[src/rtl/wisc_pkg.sv]
// Shared types and constants for the WISC pipeline control logic.
package wisc_pkg;

  localparam int unsigned REG_W  = 4;
  localparam int unsigned INSTR_W = 16;

  // ADD R0,R0,R0: writes the hard-wired zero register, so it has no architectural effect.
  localparam logic [INSTR_W-1:0] NOP_INSTR = 16'h0000;

  typedef enum logic [1:0] {
    StRun   = 2'd0,
    StIwait = 2'd1,
    StDwait = 2'd2,
    StHalt  = 2'd3
  } hz_state_t;

endpackage

[src/rtl/sat_counter.sv]
// Saturating up-counter with synchronous clear.
module sat_counter #(
  parameter int unsigned CNT_W = 16
) (
  input  logic             clk,
  input  logic             clear,
  input  logic             inc,
  output logic [CNT_W-1:0] count
);

  logic [CNT_W-1:0] count_q;

  always_ff @(posedge clk) begin
    if (clear) begin
      count_q <= '0;
    end else if (inc && (count_q != {CNT_W{1'b1}})) begin
      count_q <= count_q + 1'b1;
    end
  end

  assign count = count_q;

endmodule

[src/rtl/hazard_unit.sv]
// ID-stage hazard and stall controller: load-use interlock, memory waits, branch squash, halt.
module hazard_unit #(
  parameter int unsigned REG_W = wisc_pkg::REG_W,
  parameter int unsigned CNT_W = 16
) (
  input  logic             clk,
  input  logic             rst_n,
  input  logic             IDEX_MemRead,
  input  logic [REG_W-1:0] IDEX_RegRd,
  input  logic [REG_W-1:0] IFID_RegRs,
  input  logic [REG_W-1:0] IFID_RegRt,
  input  logic             IFID_uses_rs,
  input  logic             IFID_uses_rt,
  input  logic             IFID_is_store,
  input  logic             branch_taken,
  input  logic             imem_busy,
  input  logic             dmem_busy,
  input  logic             MEMWB_halt,
  output logic             pc_stall,
  output logic             ifid_stall,
  output logic             ifid_flush,
  output logic             idex_stall,
  output logic             idex_bubble,
  output logic             exmem_stall,
  output logic             memwb_bubble,
  output logic             halted,
  output logic [CNT_W-1:0] stall_cnt
);

  import wisc_pkg::*;

  hz_state_t state_q, state_d;
  logic      flush_pending_q, flush_pending_d;
  logic      lu;

  // Store data on rt is forwarded MEM-to-MEM, so only the base register rs interlocks.
  assign lu = IDEX_MemRead && (IDEX_RegRd != '0) &&
              ((IFID_uses_rs && (IDEX_RegRd == IFID_RegRs)) ||
               (IFID_uses_rt && (IDEX_RegRd == IFID_RegRt) && !IFID_is_store));

  always_comb begin
    state_d         = state_q;
    flush_pending_d = flush_pending_q;
    pc_stall        = 1'b0;
    ifid_stall      = 1'b0;
    ifid_flush      = 1'b0;
    idex_stall      = 1'b0;
    idex_bubble     = 1'b0;
    exmem_stall     = 1'b0;
    memwb_bubble    = 1'b0;
    halted          = 1'b0;

    if (rst_n) begin
      unique case (state_q)
        StRun: begin
          if (dmem_busy) begin
            {pc_stall, ifid_stall, idex_stall, exmem_stall, memwb_bubble} = '1;
            state_d = StDwait;
          end else if (lu) begin
            {pc_stall, ifid_stall, idex_bubble} = '1;
          end else if (imem_busy) begin
            pc_stall   = 1'b1;
            ifid_flush = 1'b1;
            state_d    = StIwait;
            if (branch_taken) flush_pending_d = 1'b1;
          end else begin
            ifid_flush = branch_taken;
          end
        end

        StIwait, StDwait: begin
          if (dmem_busy) begin
            {pc_stall, ifid_stall, idex_stall, exmem_stall, memwb_bubble} = '1;
            state_d = StDwait;
            if (state_q == StIwait && branch_taken) flush_pending_d = 1'b1;
          end else if (imem_busy) begin
            pc_stall = 1'b1;
            state_d  = StIwait;
            if (branch_taken) flush_pending_d = 1'b1;
            if (lu) begin
              ifid_stall  = 1'b1;
              idex_bubble = 1'b1;
            end else begin
              ifid_flush = 1'b1;
            end
          end else begin
            // Fetch completed: squash the wrong-path word if a branch resolved meanwhile.
            state_d = StRun;
            if (lu) begin
              {pc_stall, ifid_stall, idex_bubble} = '1;
            end else begin
              ifid_flush      = flush_pending_q || branch_taken;
              flush_pending_d = 1'b0;
            end
          end
        end

        StHalt: begin
          {pc_stall, ifid_stall, idex_stall, exmem_stall, memwb_bubble} = '1;
          halted = 1'b1;
        end

        default: state_d = StRun;
      endcase

      if (MEMWB_halt) state_d = StHalt;
    end
  end

  always_ff @(posedge clk) begin
    if (!rst_n) begin
      state_q         <= StRun;
      flush_pending_q <= 1'b0;
    end else begin
      state_q         <= state_d;
      flush_pending_q <= flush_pending_d;
    end
  end

  sat_counter #(
    .CNT_W(CNT_W)
  ) u_stall_cnt (
    .clk  (clk),
    .clear(!rst_n),
    .inc  (pc_stall),
    .count(stall_cnt)
  );

endmodule

[config.mk]
export PLATFORM = ihp-sg13g2
export DESIGN_NAME = hazard_unit
export DESIGN_NICKNAME = d
export VERILOG_FILES = /design/src/rtl/wisc_pkg.sv /design/src/rtl/sat_counter.sv /design/src/rtl/hazard_unit.sv
export SDC_FILE = /design/constraint.sdc
export NUM_CORES = 1
export LEC_CHECK = 0
export ABC_AREA = 1
export BUFFER_PORTS_ARGS = -buffer_cell sg13g2_buf_2
export CAP_MARGIN = 20
export CORE_MARGIN = 20
export CORE_UTILIZATION = 57
export DETAILED_ROUTE_END_ITERATION = 16
export PLACE_DENSITY = 0.89
export SLEW_MARGIN = 20
export SYNTH_ARGS = -nofsm -noshare
export SYNTH_HDL_FRONTEND = slang
export SYNTH_HIERARCHICAL = 1
export SYNTH_SLANG_ARGS = --single-unit
[constraint.sdc]
create_clock -name clk -period 2 [get_ports clk]
set_input_delay 0.1 -clock clk [delete_from_list [all_inputs] [get_ports clk]]
set_output_delay 0.1 -clock clk [all_outputs]
set_load 0.03 [all_outputs]
# After elaboration in Yosys (flattened, before gate mapping)
# Cells that the tools add are included.
totals:
  output_inout_bits: 24
  register_bits: 19
  elab_cells: 79
  input_bits: 22
classes:
  mux: 44
  eq_ne: 13
  reduce_logical: 18
  n_addsub: 1
op_table:
  columns: ["operator", "count"]
  rows:
  - ["$mux W1", 33]
  - ["$add A16 B1 Y16 const B", 1]
  - ["$ne A16 B16 Y1 const B", 1]
  - ["$ne A4 B4 Y1 const B", 3]
  - ["$mux W2", 5]
  - ["$eq A4 B4 Y1", 2]
  - ["$pmux W1 S2", 4]
  - ["$logic_and A1 B1 Y1", 7]
  - ["$ne A2 B2 Y1 const B", 3]
  - ["$reduce_and A6 Y1", 1]
  - ["$eq A2 B2 Y1 const B", 2]
  - ["$pmux W2 S2", 1]
  - ["$reduce_bool A4 Y1", 1]
  - ["$ne A3 B3 Y1 const B", 1]
  - ["$pmux W1 S3", 1]
  - ["$reduce_and A3 Y1", 1]
  - ["$reduce_bool A3 Y1", 1]
  - ["$reduce_or A3 Y1", 1]
  - ["$eq A2 B1 Y1 const B", 1]
  - ["$logic_not A2 Y1", 1]
  - ["$logic_or A1 B1 Y1", 2]
  - ["$reduce_bool A2 Y1", 1]
  - ["$reduce_or A2 Y1", 1]
  - ["$logic_not A1 Y1", 1]

# Longest topological paths before layout
# Gate-level depths: netlist of run 1.
logic_depth:
  depth_word: 11
  ltp_mapped: 14
  depth_no_buf: 14

# Hierarchy
# Netlist of run 1, hierarchy kept.
by_module_without_submodules:
  columns: ["module", "seq_area_each_um2", "cells_each", "instances", "area_each_um2"]
  rows:
  - ["sat_counter", 783.8, 116, 1, 1654.7]
  - ["hazard_unit", 147.0, 81, 1, 832.7]

# Least setup slack after synthesis of run 1
# OpenSTA, ideal clock, no wires.
synth_timing:
  path_type: "flip-flop to flip-flop"
  startpoint: "register state_q[0]"
  endpoint: "register u_stall_cnt.count_q[6] (netlist: u_stall_cnt/count[6])"
  period_less_slack_ps: 1716
  t_required_ps: 1880
  slack_ps: 284
  setup_ps: 120
  arrival_time_ps: 1596
  path_stages_with_launch: 12
  n_path_buf: 0
  cell_sequence: "dfrbpq_1 nand2_2 inv_2 nor2_1 nor2_1 nand2b_1 a21o_1 inv_1 nor4_1 nand3_1 nand2_1 nor2_1"
synth_via:
  elab_chain_len: 5
  word_cells_on_any_way: 8
  cone_classes: "eq/ne (3); mux (2); reduce/logical (3)"
synth_lines:
  columns: ["element", "line_no", "text"]
  rows:
  - ["start, declared", "hazard_unit.sv:32", "hz_state_t state_q, state_d;"]
  - ["start signal, assigned", "hazard_unit.sv:112", "state_q <= StRun;"]
  - ["start signal, assigned", "hazard_unit.sv:115", "state_q <= state_d;"]
  - ["$eq A2 B1 Y1 / $eq A2 B2 Y1 (equally long branches)", "hazard_unit.sv:54", "unique case (state_q)"]
  - ["$reduce_or A2 Y1", "hazard_unit.sv:54", null]
  - ["$pmux W1 S3 (*)", "hazard_unit.sv:54", null]
  - ["$mux W1 (*)", "hazard_unit.sv:53", "if (rst_n) begin"]
  - ["named net pc_stall", "hazard_unit.sv:19", "output logic pc_stall,"]
  - ["$logic_and A1 B1 Y1 (*)", "sat_counter.sv:16", "end else if (inc && (count_q != {CNT_W{1'b1}})) begin"]
  - ["end signal, assigned", "sat_counter.sv:17", "count_q <= count_q + 1'b1;"]
  - ["end, declared", "sat_counter.sv:11", "logic [CNT_W-1:0] count_q;"]
# The timed path passes the listed nets; every way through them passes the cells marked *.
# A chain may end at the register's enable or synchronous reset.

# Worst setup path after layout of run 1
layout_timing:
  startpoint: "register u_stall_cnt.count_q[0] (netlist: u_stall_cnt/count[0])"
  endpoint: "register u_stall_cnt.count_q[13] (netlist: u_stall_cnt/count[13])"
layout_via:
  elab_chain_len: 2
  word_cells_on_any_way: 3
  cone_classes: "add/sub (1); eq/ne (1); reduce/logical (1)"
layout_lines:
  columns: ["element"]
  rows:
  - ["parallel branches: the longest is 2 deep, another holds $add A16 B1 Y16"]
# Several ways; the timed one is not identified.

==> impl_results.md, run 1 <==
- Resized cells post-CTS: 0
- Main combinational cell family by area after synthesis: simple AND/OR/NAND/NOR gates
- Avg Inst Size Synth: 12.6 um^2
- Num rows: 16
- Sw Ratio: 20.4%
- Max Clk Rate: 0.553 GHz
- Area of the multi-input gates: 1320 um^2
- Port-buffer cells: 45
- Cells after Synth: 197
- Total Nets Final: 289
- Setup Viol. Count Final: 0
- Clock root cell: buf_2
- X dimension of the die: 106 um
- WP data arrival: 1.86 ns
- Crit path time final: 1.81 ns
- Synth warn: 4
- Combinational share of power: 15.6%
- Register Area: 931 um^2
- Compound-gate portion of the synthesized area: 10.6%
- P_int: 0.624 mW
- Skew-Pair Late Insertion Delay: 0.19 ns
- Iteration-0 DRC Markers: 51
- Die area: 11,200 um^2
- Initial antenna violation count: 0
- CTS buffer count: 5
- Number of max-cap violations: 0
- First-pass iteration count of the detailed router: 4
- Mapped Area: 2490 um^2
- Congestion Overflow GR: 0
- Clock tree buffer depth: 2
- DR vias/cell: 5.19
- Period utilization: 90.4%
- Ports: 46
- Post-route ant nets: 0
- Fillcell total: 199
- RSZ-0062 raised after global routing: false
- Sequential area share after synthesis: 37.4%
- Metal4 Wirelength: 205 um
- Status: complete, no violations
- Layout cell share with drive strength beyond 1: 25.6%
- Worst path required time: 2.05 ns
- Final hold violations: 0
- Vias in the first global route: 1,384
- Detailed Place HPWL: 4.22 mm
- Hold_buf cts: 0
- Global-route wire length before repair: 8.00 mm
- Psw: 0.160 mW
- Crit-path max FO: 8
- Detailed Route WL: 4.86 mm
- Wire length per cell: 18.3 um
- Slew headroom: 91.2%
- CTS tree: done
- Most frequent cells in the layout: buf_2 (50), nand2_1 (36), nor2_1 (25)
- CP cell instances: nand2_2 > nor3_2 > nand4_1 > nor3_2 > nand3_1 > nor3_2 > nand3_1 > nand2_2 > buf_1 > nor2b_1 > nor3_1
- Element type at the critical path end: flip-flop
- Crit path launch type: flip-flop
- Max-fanout violation count: 0
- Fin util: 76.4%
- Min-delay worst type: in -> reg
- Tot GR Track Use: 6.55%
- Largest net degree at the start of global routing: 9
- Clock power share: 16.5%
- Tapcells: 0
- Die Span Y: 106 um
- Post-route cell area: 3040 um^2
- Sequential share of power: 67.9%
- Placed cell areas: 2990 um^2
- Crit Path Class: reg -> reg
- Setup Buffers After CTS: 0
- Multiplexer share of the synthesized area: 0%
- P_leak: 72.2 nW
- Worst-Margin Slew: 0.221 ns
- GPL Wtd Cong: 0.516
- Crit-path slowest cell: dfrbpq_1
- Setup Skew: 0.00630 ns
- Most common cell after layout, fill and taps aside: buf_2
- Max H-tree Level: 2
- Simple logic cell fraction of the synthesized area: 37.8%
- Core ar.: 3980 um^2
- Area delta synth->final: 22.1%
- XOR/XNOR Fraction of Synth Area: 4.67%
- Metal2 wire length: 2.72 mm
- Metal3 WL: 1.94 mm
- Slowest cell delay on critical path: 0.23 ns
- # clock sinks: 19
- Worst-path clk slew: 0.06 ns
- Via count: 1,380
- CP dominant cell by count: nor3_2
- VDD IR max: 1.74 mV
- Final TNS setup: 0 ns
- Power per cell area: 258 nW/um^2
- Max Slew Vio Count: 0
- Synth Register Bits: 19
- Diode count: 0
- Drt drc: 0
- Post-synthesis cell type count: 28
- Initial core utilization: 62.5%
- Top routing layer in use: Metal4
[worst paths after layout]
kind / cells past startpoint / from / to / slack, ns
max: 11 / u_stall_cnt/count[0]$_SDFFE_PP0P_ / u_stall_cnt/count[13]$_SDFFE_PP0P_ / 0.19
min: 3 / rst_n / state_q[0]$_SDFFE_PN0P_ / 0.1
max reg2reg: 11 / u_stall_cnt/count[0]$_SDFFE_PP0P_ / u_stall_cnt/count[13]$_SDFFE_PP0P_ / 0.19
min reg2reg: 2 / flush_pending_q$_SDFFE_PN0P_ / flush_pending_q$_SDFFE_PN0P_ / 0.30
[per-stage QoR]
step	setup WS (ns)	total power, mW	hold slack, ns	cells
after floorplan	0.284	0.621	0.186	214
after global placement	0.360	0.660	0.278	260
after detailed placement	0.248	0.663	0.279	260
after CTS	0.216	0.790	0.0822	266
after global routing	0.0307	0.822	0.0800	266
final	0.192	0.784	0.0958	266
[routing by layer]
metal	vias up	track usage, %
Metal5	-	0
Metal4	0	0
Metal3	39	9.05
Metal2	580	18.4
Metal1	761	-
[registers in the layout (all words and copies together) (netlist names)]
name,flops
flush_pending_q,1
state_q,2
u_stall_cnt/count,16
[critical path: cells and delay by family (launching register included)]
kind | cells | cell delay, ns
buf+inv | 1 | 0.15
simple gates | 10 | 1.27
flops | 1 | 0.23
[power groups by stage]
| stage | logic (mW) | registers [mW] | clock network [mW] |
|---|---|---|---|
| global placement | 0.120 | 0.540 | 0 |
| global route | 0.138 | 0.532 | 0.153 |
| detailed placement | 0.122 | 0.540 | 0 |
| CTS | 0.122 | 0.532 | 0.136 |
| floorplan | 0.0762 | 0.545 | 0 |
| finish | 0.122 | 0.532 | 0.129 |
[logic make-up (layout without fill, tap and decap cells)]
| logic type | Yosys count | in the layout |
|---|---|---|
| AOI/OAI and AO/OA | 27 | 27 |
| xor gates and xnor gates | 8 | 8 |
| DFF | 19 | 19 |
| buffers and inverters | 30 | 82 |
| other | 2 | 19 |
| and+or+nand+nor | 111 | 111 |
[synth_stat cells (all sizes together)]
library cell / n / area, um^2
a21o: 1 / 12.7
a21oi: 21 / 196
a221oi: 1 / 14.5
a22oi: 2 / 21.7
buf: 5 / 76.2
dfrbpq: 19 / 931
inv: 25 / 147
nand2: 43 / 337
nand2b: 4 / 36.3
nand3: 18 / 163
nand4: 1 / 10.9
nor2: 28 / 214
nor2b: 7 / 63.5
nor3: 8 / 94.3
nor4: 1 / 10.9
o21ai: 2 / 18.1
or2: 1 / 9.07
tiehi: 2 / 14.5
xnor2: 4 / 58.1
xor2: 4 / 58.1
[area by class of cell]
class                      instances  area share [%]
clock inverter                     1           0.179
sequential                        19            30.6
clock buffer                       5            1.49
inverter                          25            4.84
tie                               19            4.54
timing repair buffer              51            14.9
multi-input combinational        146            43.4
(Power assumes the default switching activity.)
==> run 2, diff against run 1 <==
--- a/config.mk
+++ b/config.mk
@@ -9,9 +9,9 @@
 export BUFFER_PORTS_ARGS = -buffer_cell sg13g2_buf_2
 export CAP_MARGIN = 20
 export CORE_MARGIN = 20
-export CORE_UTILIZATION = 57
+export CORE_UTILIZATION = 48
 export DETAILED_ROUTE_END_ITERATION = 16
-export PLACE_DENSITY = 0.89
+export PLACE_DENSITY = 0.8
 export SLEW_MARGIN = 20
 export SYNTH_ARGS = -nofsm -noshare
 export SYNTH_HDL_FRONTEND = slang
==> constraint.sdc (replaced) <==
create_clock -name clk -period 1.46 [get_ports clk]
set_input_delay 0.073 -clock clk [delete_from_list [all_inputs] [get_ports clk]]
set_output_delay 0.073 -clock clk [all_outputs]
set_load 0.03 [all_outputs]
==> run 2 against run 1 <==
The flow now finishes with violations (setup timing). Global-route usage is 1.0 points lower. Combinational power is 55% higher. Clock skew is 0.00060 ns lower. Sequential share of layout area is 2.5 points lower. Largest power group unchanged. Critical endpoint is now u_stall_cnt/count[11]$_SDFFE_PP0P_.
==> impl_results.md, run 2 (synthesis results as in run 1) <==
- Diode count: 0
- Clock tree buffer depth: 2
- Element type at the critical path end: flip-flop
- Initial core utilization: 51.1%
- X dimension of the die: 112 um
- First-pass iteration count of the detailed router: 4
- RSZ-0062 raised after global routing: true
- Final hold violations: 0
- WP data arrival: 1.52 ns
- Final Non-Filler Cells: 285
- DR vias/cell: 4.87
- Iteration-0 DRC Markers: 78
- Max-fanout violation count: 0
- Port-buffer cells: 45
- Layout cell share with drive strength beyond 1: 32.6%
- Max Slew Vio Count: 0
- Worst path required time: 1.52 ns
- Tapcells: 0
- Hold_buf cts: 0
- Period utilization: 100%
- # clock sinks: 19
- Setup Skew: 0.00571 ns
- Die area: 12,500 um^2
- Congestion Overflow GR: 0
- Num rows: 18
- Detailed Route WL: 5.03 mm
- Clock root cell: buf_4
- Slew headroom: 94.1%
- Setup Viol. Count Final: 2
- Worst-Margin Slew: 0.149 ns
- CTS tree: done
- RR Endpoint: u_stall_cnt/count[11]$_SDFFE_PP0P_
- VDD IR max: 4.95 mV
- Largest net degree at the start of global routing: 8
- Total Nets Final: 306
- Reg2reg start: u_stall_cnt/count[1]$_SDFFE_PP0P_
- Register-to-Register Path Depth: 11
- Post-route ant nets: 0
- Sequential share of power: 61.8%
- Hold_sp: rst_n
- Worst Setup Slack, final: -0.00352 ns
- Tot GR Track Use: 5.54%
- Via count: 1,387
- Sw Ratio: 20.1%
- Die Span Y: 112 um
- Skew-Pair Late Insertion Delay: 0.19 ns
- Max Clk Rate: 0.683 GHz
- Pwr Total: 1.18 mW
- Detailed Place HPWL: 4.13 mm
- Hold WS: 0.0679 ns
- GPL Wtd Cong: 0.542
- Combinational share of power: 16.0%
- Initial antenna violation count: 0
- P_leak: 113 nW
- Crit path launch type: flip-flop
- Failing checks: setup timing
- Most common cell after layout, fill and taps aside: buf_2
- Largest register FFs: 16
- Crit Path Class: reg -> reg
- R2R Setup Slk: -0.004 ns
- P_int: 0.946 mW
- Drt drc: 0
- Power per cell area: 357 nW/um^2
- Vias in the first global route: 1,321
- Worst-path clk slew: 0.04 ns
- Psw: 0.238 mW
- Status: finished with violations
- Min-delay worst type: in -> reg
- CTS buffer count: 5
- Crit-path max FO: 6
- Placed cells: 266
- Max H-tree Level: 2
- Most frequent cells in the layout: buf_2 (48), nand2_1 (31), inv_1 (21), nor2_1 (21), buf_1 (20)
- Ports: 46
- Clock power share: 22.2%
- Core ar.: 4870 um^2
- Worst hold stages: 3
- Global-route wire length before repair: 7.75 mm
- Number of max-cap violations: 0
- Crit path time final: 1.46 ns
- Wire length per cell: 17.6 um
- Area delta synth->final: 33.6%
- DP Worst Slack: 0.0140 ns
- Hold endpoint: state_q[0]$_SDFFE_PN0P_
run 2: cell count changes in the layout (fill, tap and decap cells not counted), moves of 3 or more:
cell      delta
dfrbpq_1     -3
buf_1       +14
nand2_2      +5
nand2_1      -5
buf_4        +5
nor2_1       -4
nor2_2       +4
dfrbpq_2     +3
run 2: worst max-delay path by stage:
stage                                       from                            endpoint  slack, ns  depth (start not counted)
6_report       u_stall_cnt/count[1]$_SDFFE_PP0P_  u_stall_cnt/count[11]$_SDFFE_PP0P_     -0.004                         11
5_1_grt        u_stall_cnt/count[1]$_SDFFE_PP0P_   u_stall_cnt/count[8]$_SDFFE_PP0P_      -0.11                         11
4_1_cts        u_stall_cnt/count[1]$_SDFFE_PP0P_   u_stall_cnt/count[7]$_SDFFE_PP0P_      0.003                         11
3_5_place_dp   u_stall_cnt/count[1]$_SDFFE_PP0P_   u_stall_cnt/count[7]$_SDFFE_PP0P_       0.01                         11
3_3_place_gp   u_stall_cnt/count[1]$_SDFFE_PP0P_   u_stall_cnt/count[7]$_SDFFE_PP0P_       0.06                         11
2_1_floorplan  u_stall_cnt/count[3]$_SDFFE_PP0P_   u_stall_cnt/count[4]$_SDFFE_PP0P_      0.005                         12
run 2: layer usage:
layer / vias to the layer above / wire length, um / GRT usage [%]
Metal2: 579 / 2990 / 15.3
Metal1: 800 / - / -
Metal4: 0 / 49 / 0
Metal5: - / 0 / 0
Metal3: 8 / 1990 / 7.91
run 2: final cells by class:
type                       count  area (um^2)
tie                           19          138
clock buffer                   7         87.1
fill                         262         1540
inverter                      25          149
timing repair buffer          68          613
multi-input combinational    146         1390
sequential                    19          936
clock inverter                 1         5.44
run 2: power groups by stage:
| stage | combinational (mW) | sequential, mW | clock, mW |
|---|---|---|---|
| after CTS | 0.176 | 0.733 | 0.270 |
| final | 0.189 | 0.733 | 0.263 |
| after detailed placement | 0.176 | 0.741 | 0 |
| after global placement | 0.174 | 0.741 | 0 |
| after global routing | 0.210 | 0.733 | 0.290 |
| after floorplan | 0.106 | 0.749 | 0 |
run 2: what timing repair did:
action | CTS | global route
setup buffers | 0 | 11
resized for setup | 0 | 18
setup endpoints to repair | 0 | 16
run 2: worst max-delay path, stage by stage (launching register included):
cell and delay [ns]:
dfrbpq_2 0.19, nand2_2 0.07, nor3_2 0.10, nand4_1 0.16, nor3_2 0.11, nand3_1 0.13
nor3_2 0.10, nand3_1 0.16, buf_2 0.14, buf_1 0.08, nand3_1 0.04, a21oi_1 0.06
run 2: through the flow:
stage / setup TNS, ns / utilization (%) / instance area (um^2)
2_1_floorplan: 0 / - / 2630
3_3_place_gp: 0 / 63.1 / 3070
3_5_place_dp: 0 / 63.1 / 3070
4_1_cts: 0 / 65.0 / 3160
5_1_grt: -1.28 / 68.3 / 3320
6_report: -0.00681 / 68.3 / 3320
==> run 3, diff against run 2 <==
--- a/config.mk
+++ b/config.mk
@@ -12,6 +12,7 @@
 export CORE_UTILIZATION = 48
 export DETAILED_ROUTE_END_ITERATION = 16
 export PLACE_DENSITY = 0.8
+export RECOVER_POWER = 100
 export SLEW_MARGIN = 20
 export SYNTH_ARGS = -nofsm -noshare
 export SYNTH_HDL_FRONTEND = slang
==> constraint.sdc (replaced) <==
create_clock -name clk -period 1.46 [get_ports clk]
set_input_delay 0.146 -clock clk [delete_from_list [all_inputs] [get_ports clk]]
set_output_delay 0.146 -clock clk [all_outputs]
set_load 0.03 [all_outputs]
==> run 3 against run 2 <==
The flow still finishes with violations (setup timing). Routed wire length up 4.1%. First-iteration DRC count shrank 9.0%. Die area unchanged. Worst hold slack improved by 0.077 ns. Clock power about the same. Critical endpoint is now u_stall_cnt/count[1]$_SDFFE_PP0P_.
==> impl_results.md, run 3 (synthesis results as in run 1) <==
- Final hold violations: 0
- Sequential share of power: 62.0%
- Min-delay worst type: in -> reg
- Tot GR Track Use: 5.72%
- Largest net degree at the start of global routing: 9
- Most frequent cells in the layout: buf_2 (44), nand2_1 (29), buf_1 (29)
- Fillcell total: 267
- Initial core utilization: 51.1%
- Setup Skew: 0.00598 ns
- Kind of cell adding the most delay to the critical path: simple AND/OR/NAND/NOR gates
- Number of max-cap violations: 0
- Slew headroom: 92.7%
- First-pass iteration count of the detailed router: 4
- Detailed Place HPWL: 4.21 mm
- Hold_buf cts: 0
- Tapcells: 0
- CP cell instances: nand2_2 > nor3_2 > nand4_1 > nor3_2 > nand3_1 > nor3_2 > nand3_1 > buf_1 > nand2_2 > buf_8 > nand2_2 > nand2_1 > nor2_1
- Worst Setup Slack, final: -0.0323 ns
- Sw Ratio: 20.2%
- Crit path buf inv count: 2
- Area delta synth->final: 33.8%
- Layout cell share with drive strength beyond 1: 30.4%
- Max H-tree Level: 2
- GPL Wtd Cong: 0.539
- Num rows: 18
- Post-route ant nets: 0
- Failing checks: setup timing
- Crit Path Class: reg -> reg
- CTS tree: done
- Initial antenna violation count: 0
- Wire length per cell: 18.1 um
- Worst-path clk slew: 0.04 ns
- Clock tree buffer depth: 2
- Iteration-0 DRC Markers: 71
- Drt drc: 0
- Crit-path max FO: 7
- Crit path time final: 1.49 ns
- Element type at the critical path end: flip-flop
- RSZ-0062 raised after global routing: true
- Status: finished with violations
- Slowest cell delay on critical path: 0.20 ns
- Period utilization: 102%
- Post-route cell area: 3330 um^2
- Psw: 0.238 mW
- Hold WS: 0.145 ns
- Diode count: 0
- X dimension of the die: 112 um
- Ports: 46
- Placed cell areas: 3090 um^2
- Max Clk Rate: 0.670 GHz
- DR vias/cell: 5.01
- Worst path required time: 1.53 ns
- Gr busiest metal: Metal2
- Largest register FFs: 16
- Total Nets Final: 310
- Via count: 1,448
- P_leak: 109 nW
- Skew-Pair Late Insertion Delay: 0.19 ns
- Global-route wire length before repair: 8.05 mm
- Core ar.: 4870 um^2
- Metal2 wire length: 3.03 mm
- Metal3 WL: 2.09 mm
- Most common cell after layout, fill and taps aside: buf_2
- Max Slew Vio Count: 0
- DP Worst Slack: 0.0123 ns
- Power per cell area: 355 nW/um^2
- Metal4 Wirelength: 120 um
- Vias in the first global route: 1,385
- Fin util: 68.4%
- Routing usage on Metal2: 15.4%
- Crit path launch type: flip-flop
- Worst-Margin Slew: 0.184 ns
- Congestion Overflow GR: 0
- GR Layer Usage Metal4: 0%
- Crit-path slowest cell: dfrbpq_2
- Die Span Y: 112 um
- CTS buffer count: 5
- Die area: 12,500 um^2
- WP data arrival: 1.57 ns
- Clock root cell: buf_4
- Max-fanout violation count: 0
- Setup Viol. Count Final: 12
- Detailed Route WL: 5.24 mm
- P_int: 0.943 mW
- Combinational share of power: 15.8%
- Area of the multi-input gates: 1390 um^2
- # clock sinks: 19
- Port-buffer cells: 45
- Clock power share: 22.2%
- VDD IR max: 3.57 mV
- Register Area: 936 um^2
- Metal3 usage: 8.43%
## run 3: per-layer routing
metal / vias to the layer above / part of all wire [%]
Metal3: 26 / 40
Metal5: - / 0
Metal1: 810 / -
Metal2: 612 / 58
Metal4: 0 / 2.3
## run 3: final timing paths
check / startpoint / to / slack (ns) / cells past startpoint
hold / removal: rst_n / state_q[0]$_SDFFE_PN0P_ / 0.14 / 3
setup reg to reg: u_stall_cnt/count[1]$_SDFFE_PP0P_ / u_stall_cnt/count[1]$_SDFFE_PP0P_ / -0.03 / 13
setup / recovery: u_stall_cnt/count[1]$_SDFFE_PP0P_ / u_stall_cnt/count[1]$_SDFFE_PP0P_ / -0.03 / 13
hold reg to reg: flush_pending_q$_SDFFE_PN0P_ / flush_pending_q$_SDFFE_PN0P_ / 0.30 / 2
## run 3: worst min-delay path: cells and delay by family
| family | cells | cell delay (ns) |
|---|---|---|
| buffers and inverters | 1 | 0.08 |
| and+or+nand+nor | 2 | 0.07 |
## run 3: final cells by class
class / count / area share, %
flip-flops and latches: 19 / 28.1
multi-input cells: 146 / 41.9
clock buffers: 7 / 2.62
inverters: 25 / 4.47
clock inverters: 1 / 0.164
repair buffers: 72 / 18.6
tie cells: 19 / 4.14
## run 3: timing repair
action	in CTS	in global routing
pin swaps	1	1
endpoints found under the setup margin	7	16
setup buffers	6	7
gates resized for setup	0	14
## run 3: per-stage QoR
step	total power [mW]	TNS, ns	cells
after floorplan	0.855	0	214
after global placement	0.916	0	268
after detailed placement	0.919	0	268
after CTS	1.18	-0.0774	282
after global routing	1.23	-1.87	289
final	1.18	-0.266	289
## run 3: power by group through the flow
stage	clock (mW)	sequential, mW	combinational [mW]
3_5_place_dp	0	0.741	0.178
4_1_cts	0.268	0.733	0.179
2_1_floorplan	0	0.749	0.106
6_report	0.262	0.733	0.187
5_1_grt	0.287	0.733	0.205
3_3_place_gp	0	0.741	0.175
